## config.mk

```make
export PLATFORM = ihp-sg13g2
export DESIGN_NAME = rsa_job_arbiter_flat
export DESIGN_NICKNAME = d
export VERILOG_FILES = /design/src/rtl/rsa_job_arbiter_if.sv /design/src/rtl/rsa_job_arbiter.sv /design/src/flat_wrapper.sv
export SDC_FILE = /design/constraint.sdc
export NUM_CORES = 1
export LEC_CHECK = 0
export ABC_AREA = 1
export BUFFER_PORTS_ARGS = -buffer_cell sg13g2_buf_2
export CELL_PAD_IN_SITES_DETAIL_PLACEMENT = 0
export CELL_PAD_IN_SITES_GLOBAL_PLACEMENT = 1
export CORE_ASPECT_RATIO = 1.5
export CORE_UTILIZATION = 35
export CTS_CLUSTER_SIZE = 8
export DETAILED_ROUTE_END_ITERATION = 7
export HOLD_SLACK_MARGIN = 0.06
export PLACE_DENSITY = 0.88
export SLEW_MARGIN = 0
export SYNTH_ARGS = -nofsm -noshare
export SYNTH_HDL_FRONTEND = slang
export SYNTH_SLANG_ARGS = --single-unit
```

## constraint.sdc

```tcl
create_clock -name clk -period 1 [get_ports clk]
set_input_delay 0.1 -clock clk [delete_from_list [all_inputs] [get_ports clk]]
set_output_delay 0.1 -clock clk [all_outputs]
set_load 0.005 [all_outputs]
```

## src/rtl/rsa_job_arbiter_if.sv

```systemverilog
// Host request/response ports and engine pins of the RSA job arbiter.
// slave = arbiter side, master = requesters + engine side.
interface rsa_job_arbiter_if #(
    parameter int DATA_W   = 8,
    parameter int RESULT_W = 16
);
    logic                req0_valid, req1_valid;
    logic [DATA_W-1:0]   req0_data, req1_data;
    logic                req0_ready, req1_ready;
    logic                rsp0_valid, rsp1_valid;
    logic [RESULT_W-1:0] rsp0_data, rsp1_data;
    logic                rsp0_err, rsp1_err;
    logic                rsp0_ready, rsp1_ready;
    logic [DATA_W-1:0]   eng_data;
    logic                eng_start;
    logic                eng_done;
    logic [RESULT_W-1:0] eng_result;

    modport slave (
        input  req0_valid, req1_valid, req0_data, req1_data,
        input  rsp0_ready, rsp1_ready, eng_done, eng_result,
        output req0_ready, req1_ready, rsp0_valid, rsp1_valid,
        output rsp0_data, rsp1_data, rsp0_err, rsp1_err,
        output eng_data, eng_start
    );

    modport master (
        output req0_valid, req1_valid, req0_data, req1_data,
        output rsp0_ready, rsp1_ready, eng_done, eng_result,
        input  req0_ready, req1_ready, rsp0_valid, rsp1_valid,
        input  rsp0_data, rsp1_data, rsp0_err, rsp1_err,
        input  eng_data, eng_start
    );
endinterface

```

## src/rtl/rsa_job_arbiter.sv

```systemverilog
// Round-robin two-requester front end for a single RSA modexp engine.
// Define RSA_ARB_TIMEOUT_EN to add a WAIT watchdog that aborts jobs with rsp_err.
module rsa_job_arbiter #(
    parameter int DATA_W         = 8,
    parameter int RESULT_W       = 16,
    parameter int TIMEOUT_CYCLES = 4096
) (
    input  logic               clk,
    input  logic               rst,
    rsa_job_arbiter_if.slave   bus
);
    typedef enum logic [1:0] {IDLE, ISSUE, WAIT, RESP} state_t;

    state_t              state, state_n;
    logic                prio, owner, wait_first;
    logic [DATA_W-1:0]   job_data;
    logic [RESULT_W-1:0] res_q;
    logic                err_q;

    logic sel, sel_valid;
    logic accept, capture, expire, rsp_done, tmo_hit;

    // Prefer the prio side; fall over to the other side only if prio is idle.
    always_comb begin
        if (prio == 1'b0) sel = !bus.req0_valid && bus.req1_valid;
        else              sel = bus.req1_valid || !bus.req0_valid;
        sel_valid = sel ? bus.req1_valid : bus.req0_valid;
    end

`ifdef RSA_ARB_TIMEOUT_EN
    localparam int CNT_W = $clog2(TIMEOUT_CYCLES + 1);
    logic [CNT_W-1:0] cnt;

    always_ff @(posedge clk) begin
        if (rst)                 cnt <= '0;
        else if (state == ISSUE) cnt <= '0;
        else if (state == WAIT)  cnt <= cnt + 1'b1;
    end

    assign tmo_hit = (cnt == CNT_W'(TIMEOUT_CYCLES - 1));
`else
    logic unused_timeout;
    assign unused_timeout = (TIMEOUT_CYCLES == 0);
    assign tmo_hit        = 1'b0;
`endif

    always_comb begin
        state_n        = state;
        accept         = 1'b0;
        capture        = 1'b0;
        expire         = 1'b0;
        rsp_done       = 1'b0;
        bus.req0_ready = 1'b0;
        bus.req1_ready = 1'b0;
        bus.eng_start  = 1'b0;
        case (state)
            IDLE: if (!rst) begin
                bus.req0_ready = !sel;
                bus.req1_ready = sel;
                if (sel_valid) begin
                    accept  = 1'b1;
                    state_n = ISSUE;
                end
            end
            ISSUE: begin
                bus.eng_start = 1'b1;
                state_n       = WAIT;
            end
            // A done in the first WAIT cycle may belong to the previous job.
            WAIT: begin
                if (bus.eng_done && !wait_first) begin
                    capture = 1'b1;
                    state_n = RESP;
                end else if (tmo_hit) begin
                    expire  = 1'b1;
                    state_n = RESP;
                end
            end
            RESP: begin
                if (owner ? bus.rsp1_ready : bus.rsp0_ready) begin
                    rsp_done = 1'b1;
                    state_n  = IDLE;
                end
            end
            default: state_n = IDLE;
        endcase
    end

    always_ff @(posedge clk) begin
        if (rst) begin
            state      <= IDLE;
            prio       <= 1'b0;
            owner      <= 1'b0;
            wait_first <= 1'b0;
            job_data   <= '0;
            res_q      <= '0;
            err_q      <= 1'b0;
        end else begin
            state      <= state_n;
            wait_first <= (state == ISSUE);
            if (accept) begin
                job_data <= sel ? bus.req1_data : bus.req0_data;
                owner    <= sel;
            end
            if (capture) begin
                res_q <= bus.eng_result;
                err_q <= 1'b0;
            end else if (expire) begin
                res_q <= '0;
                err_q <= 1'b1;
            end
            if (rsp_done) prio <= ~owner;
        end
    end

    logic in_resp;
    assign in_resp        = (state == RESP);
    assign bus.rsp0_valid = in_resp && !owner;
    assign bus.rsp1_valid = in_resp && owner;
    assign bus.rsp0_data  = bus.rsp0_valid ? res_q : '0;
    assign bus.rsp1_data  = bus.rsp1_valid ? res_q : '0;
    assign bus.rsp0_err   = bus.rsp0_valid && err_q;
    assign bus.rsp1_err   = bus.rsp1_valid && err_q;
    assign bus.eng_data   = job_data;
endmodule
```

## src/flat_wrapper.sv

```systemverilog
// flat-port wrapper written by rule: the top's interface ports become plain ports
module rsa_job_arbiter_flat 
#(
    parameter int DATA_W         = 8,
    parameter int RESULT_W       = 16,
    parameter int TIMEOUT_CYCLES = 4096
)
  (clk, rst, bus_req0_valid, bus_req1_valid, bus_req0_data, bus_req1_data, bus_rsp0_ready, bus_rsp1_ready, bus_eng_done, bus_eng_result, bus_req0_ready, bus_req1_ready, bus_rsp0_valid, bus_rsp1_valid, bus_rsp0_data, bus_rsp1_data, bus_rsp0_err, bus_rsp1_err, bus_eng_data, bus_eng_start);
  rsa_job_arbiter_if #(.DATA_W(DATA_W), .RESULT_W(RESULT_W)) bus_i ();
  input  logic clk;
  input  logic rst;
  input wire logic [$bits(bus_i.req0_valid)-1:0] bus_req0_valid;
  input wire logic [$bits(bus_i.req1_valid)-1:0] bus_req1_valid;
  input wire logic [$bits(bus_i.req0_data)-1:0] bus_req0_data;
  input wire logic [$bits(bus_i.req1_data)-1:0] bus_req1_data;
  input wire logic [$bits(bus_i.rsp0_ready)-1:0] bus_rsp0_ready;
  input wire logic [$bits(bus_i.rsp1_ready)-1:0] bus_rsp1_ready;
  input wire logic [$bits(bus_i.eng_done)-1:0] bus_eng_done;
  input wire logic [$bits(bus_i.eng_result)-1:0] bus_eng_result;
  output wire logic [$bits(bus_i.req0_ready)-1:0] bus_req0_ready;
  output wire logic [$bits(bus_i.req1_ready)-1:0] bus_req1_ready;
  output wire logic [$bits(bus_i.rsp0_valid)-1:0] bus_rsp0_valid;
  output wire logic [$bits(bus_i.rsp1_valid)-1:0] bus_rsp1_valid;
  output wire logic [$bits(bus_i.rsp0_data)-1:0] bus_rsp0_data;
  output wire logic [$bits(bus_i.rsp1_data)-1:0] bus_rsp1_data;
  output wire logic [$bits(bus_i.rsp0_err)-1:0] bus_rsp0_err;
  output wire logic [$bits(bus_i.rsp1_err)-1:0] bus_rsp1_err;
  output wire logic [$bits(bus_i.eng_data)-1:0] bus_eng_data;
  output wire logic [$bits(bus_i.eng_start)-1:0] bus_eng_start;
  assign bus_i.req0_valid = bus_req0_valid;
  assign bus_i.req1_valid = bus_req1_valid;
  assign bus_i.req0_data = bus_req0_data;
  assign bus_i.req1_data = bus_req1_data;
  assign bus_i.rsp0_ready = bus_rsp0_ready;
  assign bus_i.rsp1_ready = bus_rsp1_ready;
  assign bus_i.eng_done = bus_eng_done;
  assign bus_i.eng_result = bus_eng_result;
  assign bus_req0_ready = bus_i.req0_ready;
  assign bus_req1_ready = bus_i.req1_ready;
  assign bus_rsp0_valid = bus_i.rsp0_valid;
  assign bus_rsp1_valid = bus_i.rsp1_valid;
  assign bus_rsp0_data = bus_i.rsp0_data;
  assign bus_rsp1_data = bus_i.rsp1_data;
  assign bus_rsp0_err = bus_i.rsp0_err;
  assign bus_rsp1_err = bus_i.rsp1_err;
  assign bus_eng_data = bus_i.eng_data;
  assign bus_eng_start = bus_i.eng_start;
  rsa_job_arbiter #(.DATA_W(DATA_W), .RESULT_W(RESULT_W), .TIMEOUT_CYCLES(TIMEOUT_CYCLES)) u_core (.clk(clk), .rst(rst), .bus(bus_i));
endmodule
```

# Yosys cells after proc, flatten, opt, wreduce, memory -nomap -nowiden
# Index checks and enable logic that the tools add are counted.
# W data, S select, Z words.
dict set report totals {
  ramBits 0
  out_inout_bits 47
  regBits 29
  mem_count 0
  romBits 0
  latch_bits 0
  wordCells 47
}
dict set report classes {
  n_reduce_logical 11
  n_addsub 0
  n_eq_ne 6
  mux 23
  n_lt_le_gt_ge 0
  bitwise 1
  multipliers 0
  shifts 0
  n_div 0
}
# operator count
set op_table {}
lappend op_table {{$mux W16} 3}
lappend op_table {{$mux W1} 15}
lappend op_table {{$mux W8} 1}
lappend op_table {{$pmux W2 S4} 1}
lappend op_table {{$mux W2} 3}
lappend op_table {{$eq A2 B2 Y1 const B} 2}
lappend op_table {{$logic_and A1 B1 Y1} 4}
lappend op_table {{$logic_not A1 Y1} 4}
lappend op_table {{$ne A2 B1 Y1 const B} 2}
lappend op_table {{$reduce_and A3 Y1} 1}
lappend op_table {{$eq A2 B1 Y1 const B} 1}
lappend op_table {{$logic_not A2 Y1} 1}
lappend op_table {{$ne A2 B2 Y1 const B} 1}
lappend op_table {{$logic_or A1 B1 Y1} 1}
lappend op_table {{$not A1 Y1} 1}

# Logic depth before layout (Yosys ltp)
# Gate-level depths: netlist of the first run.
dict set report depth {
  word_depth 7
  depth_mapped 7
  mapped_depth_nobuf 7
}

# Worst setup path after synthesis of the first run
# OpenSTA, ideal clock, no wires.
dict set report synth_path {
  kind {register -> register}
  startpoint {register u_core.state[1]}
  endpoint {register u_core.res_q[3]}
  path_slack_ns 0.219
  required_ns 0.877
  arrival_time_ns 0.657
  stages_incl_launch_ff 7
  path_buffers 1
  cell_sequence {dfrbpq_1 inv_4 nor2_1 nand2_2 buf_4 o21ai_1 a21oi_1}
}
dict set report synth_between {
  elab_chain_len 2
}
# item line
set synth_lines {}
lappend synth_lines {{start, declared} rsa_job_arbiter.sv:14} ;# state_t state, state_n;
lappend synth_lines {{start signal, assigned} rsa_job_arbiter.sv:99} ;# state <= state_n;
lappend synth_lines {{$eq A2 B2 Y1} rsa_job_arbiter.sv:56} ;# case (state)
lappend synth_lines {{$mux W1} rsa_job_arbiter.sv:56}
lappend synth_lines {{end signal, assigned} rsa_job_arbiter.sv:106} ;# res_q <= bus.eng_result;
lappend synth_lines {{end, declared} rsa_job_arbiter.sv:17} ;# logic [RESULT_W-1:0] res_q;
# Every way passes these cells.
# A chain may end at the register's enable or synchronous reset.

# Worst setup path in the final report of the first run
dict set report layout_path {
  startpoint {register u_core.state[0]}
  endpoint {output port bus_req0_ready}
}
dict set report layout_between {
  elab_chain_len 2
}
# item line
set layout_lines {}
lappend layout_lines {{$logic_not A2 Y1} rsa_job_arbiter.sv:56}
lappend layout_lines {{$mux W1} rsa_job_arbiter.sv:56}
lappend layout_lines {{end, declared} flat_wrapper.sv:20} ;# output wire logic [$bits(bus_i.req0_ready)-1:0] bus_req0_ready;
# Every way passes these cells.

==> metrics, run 1 <==
die width 110.1 microns; core area 8208 sq um; PD cells around 630 nW/um^2; Inserted Clock Buffers 9; Sw Ratio between 10% and 20%; starting density of the core between 30 and 40%; first-pass detailed-route iteration total 4; post-synthesis register bit count 29; grt ovf 0; vias in the first global route 1678; Primary FF master, synth dfrbpq_1; worst-case clock buffer depth 2; P_leak 250.8 nW; Tap Cells 0; dpl cells 340; CTS Sinks 29; ordered cell list for the critical path buf_8, inv_8, nand3_1, buf_2, a21oi_2, buf_2; final setup fails 0; Nets 403; Worst-path clk slew 0.04 ns; initial antenna violation count 0; unrepaired setup endpoints after global routing yes; Root Buffer buf_4; Synth Warn # 1; syn_area_per_cell 13.54 sq um; post-synth top area share 47.92%; row count 29; post-route cell area 4494 sq um; Worst VDD drop 9.606 mV; Layout area overhead 51.59%; Hold Crit Class in -> reg; power share of the clock group 21.8%; Seq/Total Area, Yosys a little under half; Cell variety after synth 19; Antenna Diode Count 0; CTS tree done; Simple-Gate Fraction of Synth Area 26.38%; synthesized area 2965 sq um; H-Tree Depth 3; initial DRC count ~90; Die ar. approximately 16000 sq um; total number of vias around 1600; Max stage delay on crit path 0.20 ns; crit-path max FO 4; status finished clean; Avg WL per Cell 20.05 microns; pin count of the biggest net entering global routing 9; post-layout util 54.75%; DP HPWL 5944 microns; DRC errors left 0; Port Buffers 83; Vert. Die Dim between 100 and 150 microns; cell count after synthesis between 200 and 250; mux cell area share after synthesis 0%; first-pass GRT wire length 10820 microns; CP Data Arrival Time slightly below 0.9 ns; post-synthesis xor/xnor area fraction 0%; cells on worst reg2reg path 8; highest clock rate 1007 MHz; final setup TNS 0 ns; CP Buf/Inv Count 4; Sequential Power Share 61.7%; Worst Tran Pin Value 0.1829 ns; max-capacitance violation count 0; P_int approximately 2.3 mW; largest family of logic cells by synthesized area simple AND/OR/NAND/NOR gates; count leader, synth nor2_1; CP max-delay cell dfrbpq_2; Worst path depth 6; final-report hold violation count 0; crit end category output pin; Final ANT Viol Nets 0; gr usage total 6.260%; area leader, netlist dfrbpq_1; crit path kind reg -> out; Sw Pwr 0.5570 mW; Vias/cell 4.515; Startpoint Class flop; Routed WL between 7000 and 8000 microns; Clk Latency, worst-skew pair 0.22 ns; worst hold path cell count 3; Clock Skew about 0.0027 ns; Compound-Gate Fraction of Synth Area 14.38%; CP dominant cell by count buf_2; number of I/O pins 86; final worst path period need 0.9931 ns; fin cells 365; share of cells above drive strength 1 41.37%; max-fanout violation count 0; cell family with most CP delay buffers and inverters; Placer Congestion 0.5434; Placed Area 3984 sq um; final worst path period share 99.31%; synth cell count leaders 40 x nor2_1, 29 x dfrbpq_1, 27 x inv_1, 27 x o21ai_1; Filler Cell Count 516; CP required 0.90 ns; count of pins over their slew limit 0; synth top area cells dfrbpq_1 48%, nor2_1 9.8%, o21ai_1 8.3%; combinational share of power 16.5%; Rel. slew slack 92.71%; total power 2.850 mW
[flip-flops by register name, summed over array words and instances (netlist names)]
register,cells
u_core.res_q,16
u_core.bus.eng_data,8
u_core.state,2
u_core.owner,1
u_core.prio,1
u_core.wait_first,1
[worst register-to-register path: cells and delay by family, from the launching register on]
kind,cells,stage delay [ns]
simple gates,4,0.41
buf+inv,3,0.22
compound gates,1,0.05
flops,1,0.19
[path summary, 6_finish.rpt]
| check | from | to | slack (ns) |
|---|---|---|---|
| hold reg to reg | u_core.prio | u_core.prio | 0.32 |
| setup / recovery | u_core.state[0] | bus_req0_ready | 0.007 |
| setup reg to reg | u_core.state[1] | u_core.bus.eng_data[3] | 0.02 |
| hold / removal | bus_eng_result[3] | u_core.res_q[3] | 0.09 |
[area by class of cell]
cell class / instances / area [sq um] / share of cell area (%)
Clock buffer: 9 / 130.6 / 2.907
Clock inverter: 3 / 16.33 / 0.3633
Inverter: 32 / 205.0 / 4.562
Multi-Input combinational cell: 144 / 1323 / 29.43
Sequential cell: 29 / 1426 / 31.73
Tie cell: 31 / 225.0 / 5.006
Timing Repair Buffer: 117 / 1168 / 26.00
[cells in the final DEF, fill, tap and decap left out, types with 11 or more instances in the layout]
cell type | Yosys | routed
dfrbpq_1 | 29 | 26
a21oi_1 | 20 | 19
nor2b_1 | 18 | 17
buf_1 | 3 | 18
o21ai_1 | 27 | 27
buf_2 | 4 | 88
nand2_1 | 20 | 20
inv_1 | 27 | 30
buf_4 | 5 | 12
nor2_2 | 2 | 31
tiehi | 1 | 29
nor2_1 | 40 | 11
[logic make-up after synthesis]
logic type,Yosys count
compound gates,47
other cells,2
buf+inv,44
flops,29
simple gates,97
[power by group through the flow]
stage	Sequential (mW)	Clock, mW	Combinational [mW]
3_3_place_gp	1.77	0	0.395
4_1_cts	1.76	0.647	0.432
5_1_grt	1.77	0.695	0.527
6_report	1.76	0.621	0.471
3_5_place_dp	1.78	0	0.402
2_1_floorplan	1.77	0	0.229
[through the flow]
stage          setup WS (ns)  hold WS [ns]
3_3_place_gp         0.08784        0.2780
5_1_grt             -0.08540       0.06367
4_1_cts            -0.005937       0.07261
6_report            0.006852       0.08750
3_5_place_dp         0.05778        0.2894
2_1_floorplan         0.2191        0.2380
[what timing repair did]
item	4_1_cts	5_1_grt
hold endpoints to repair	2	0
setup buffers	6	6
hold buffers	2	0
setup endpoints to repair	32	48
pin swaps	2	7
gates resized for setup	13	39
[per-layer routing]
metal	global-route usage (%)	vias up	routed length [microns]
Metal1	-	971	-
Metal5	0	-	0
Metal4	0	0	44
Metal3	9.615	9	3185
Metal2	16.30	668	4087
(Power assumes the default switching activity.)
==> run 2: changes to the inputs <==
==> constraint.sdc (replaced) <==
create_clock -name clk -period 1.1 [get_ports clk]
set_input_delay 0.11 -clock clk [delete_from_list [all_inputs] [get_ports clk]]
set_output_delay 0.11 -clock clk [all_outputs]
set_load 0.005 [all_outputs]
==> metrics, run 2 (same netlist as run 1, synthesis figures left out) <==
Metal3 WL 3215 microns (+0.94%); ordered cell list for the critical path nand2_2, nor2_2, inv_4, buf_8, nor2_1, buf_2; Placed Area 3923 sq um (-1.5%); Nets 397 (-1.5%); Hold Crit Class in -> reg; max layer used Metal4; highest clock rate 984.4 MHz; Clock Skew 0.003527 ns (+0.0008215 ns); crit path kind reg -> out; max-capacitance violation count 0 (unchanged); vias in the first global route 1698 (+1.2%); Sw Pwr 0.4830 mW (-13%); Worst Tran Pin Value 0.1750 ns (-0.007936 ns); Routed WL 6887 microns (-5.9%); Vert. Die Dim 147.7 microns (unchanged); Largest Register u_core.res_q; status finished clean; Inserted Clock Buffers 9 (unchanged); initial DRC count 68 (-25%); Largest register FFs 16 (unchanged); first-pass GRT wire length 10430 microns (-3.6%); crit end category output pin; CP max-delay cell dfrbpq_2; Port Buffers 83 (unchanged); Clk Latency, worst-skew pair 0.22 ns (about the same); total number of vias 1656 (+0.49%); Sw Ratio 19.04% (-0.51 points); setup ws final 0.08416 ns (+0.07730 ns); final-report hold violation count 0 (unchanged); final setup fails 0 (unchanged); core area 8208 sq um (unchanged); Avg WL per Cell 19.18 microns (-4.3%); Vias/cell 4.613 (+2.2%); H-Tree Depth 3 (unchanged); Die ar. 16270 sq um (unchanged); unrepaired setup endpoints after global routing yes; CP Data Arrival Time 0.91 ns (+0.02 ns); Placer Congestion 0.5385 (-0.90%); Worst VDD drop 3.566 mV (-63%); power share of the clock group 22.2% (+0.4 points); grt ovf 0 (unchanged); final worst path period need 1.016 ns; DP HPWL 5769 microns (-2.9%); crit-path max FO 8 (+4); gr usage total 6.000% (-0.26 points); share of cells above drive strength 1 32.87% (-8.5 points); most frequent cells in the layout 89 x buf_2, 36 x nor2_1, 30 x inv_1; Max stage delay on crit path 0.21 ns (about the same); row count 29 (unchanged); commonest non-fill, non-tap cell in the layout buf_2; PD cells 595.5 nW/um^2 (-6.1%); Tap Cells 0 (unchanged); Rel. slew slack 93.02% (+0.32 points); initial antenna violation count 0 (unchanged); count of pins over their slew limit 0 (unchanged); starting density of the core 36.12% (unchanged); Root Buffer buf_4; Antenna Diode Count 0 (unchanged); combinational share of power 14.8% (-1.7 points); pin count of the biggest net entering global routing 9 (unchanged); DR WL Metal4 28 microns (-36%); Layout area overhead 43.70%; total power 2.537 mW (-11%); DRC errors left 0 (unchanged); die width 110.1 microns (unchanged); number of I/O pins 86 (unchanged); post-route cell area 4260 sq um (-5.2%); dpl ws 0.09031 ns (+0.03253 ns); Sequential Power Share 63.0% (+1.3 points); CTS Sinks 29 (unchanged); final worst path period share ~92%; P_leak 263.9 nW (+5.2%); fin cells 359 (-1.6%); first-pass detailed-route iteration total 4 (unchanged); Final ANT Viol Nets 0 (unchanged); Worst-path clk slew 0.04 ns (about the same); worst-case clock buffer depth 2 (unchanged); WL Metal2 3643 microns (-11%); max-fanout violation count 0 (unchanged); dpl cells 336 (-1.2%); Startpoint Class flop; CTS tree done; CP required 0.99 ns (+0.09 ns); P_int 2.054 mW (-10%)
-- run 2: layer usage --
metal	vias up	track usage, %
Metal1	949	-
Metal2	698	14.61
Metal3	9	9.967
Metal4	0	0
Metal5	-	0
-- run 2: final timing paths --
check / start / endpoint / slack, ns / cells past startpoint
setup / recovery: u_core.state[1] / bus_rsp0_data[2] / 0.08 / 6
setup reg to reg: u_core.state[1] / u_core.bus.eng_data[7] / 0.17 / 7
hold reg to reg: u_core.state[0] / u_core.wait_first / 0.30 / 2
hold / removal: bus_eng_result[0] / u_core.res_q[0] / 0.09 / 3
-- run 2: power by group through the flow --
stage	combinational, mW	clock [mW]	sequential [mW]
after floorplan	0.208	0	1.61
after global placement	0.348	0	1.61
after detailed placement	0.353	0	1.61
after CTS	0.363	0.585	1.60
after global routing	0.427	0.633	1.60
final	0.376	0.563	1.60
-- run 2: worst max-delay path: cells and delay by family, from the launching register on --
kind	cells	cell delay, ns
AND/OR/NAND/NOR	3	0.24
buffers and inverters	3	0.23
flip-flops	1	0.21
-- run 2: metrics by stage --
step                      setup TNS [ns]  util, %  hold slack [ns]
after floorplan                        0        -           0.2480
after global placement                 0    47.79           0.2931
after detailed placement               0    47.79           0.2932
after CTS                              0    50.44          0.08258
after global routing            -0.04667    51.90          0.08449
final                                  0    51.90          0.09331
-- run 2: repair_timing --
action,4_1_cts,5_1_grt
pin swaps,1,3
hold endpoints to repair,1,0
setup buffers,1,7
gates resized for setup,6,14
endpoints found under the setup margin,26,28
hold buffers,3,0
-- run 2: layout make-up --
type / count / area (sq um)
inverters: 32 / 197.8
clock buffers: 9 / 130.6
repair buffers: 111 / 1043
multi-input cells: 144 / 1223
clock inverters: 3 / 16.33
fillers: 510 / 3948
tie cells: 31 / 225.0
flip-flops and latches: 29 / 1424
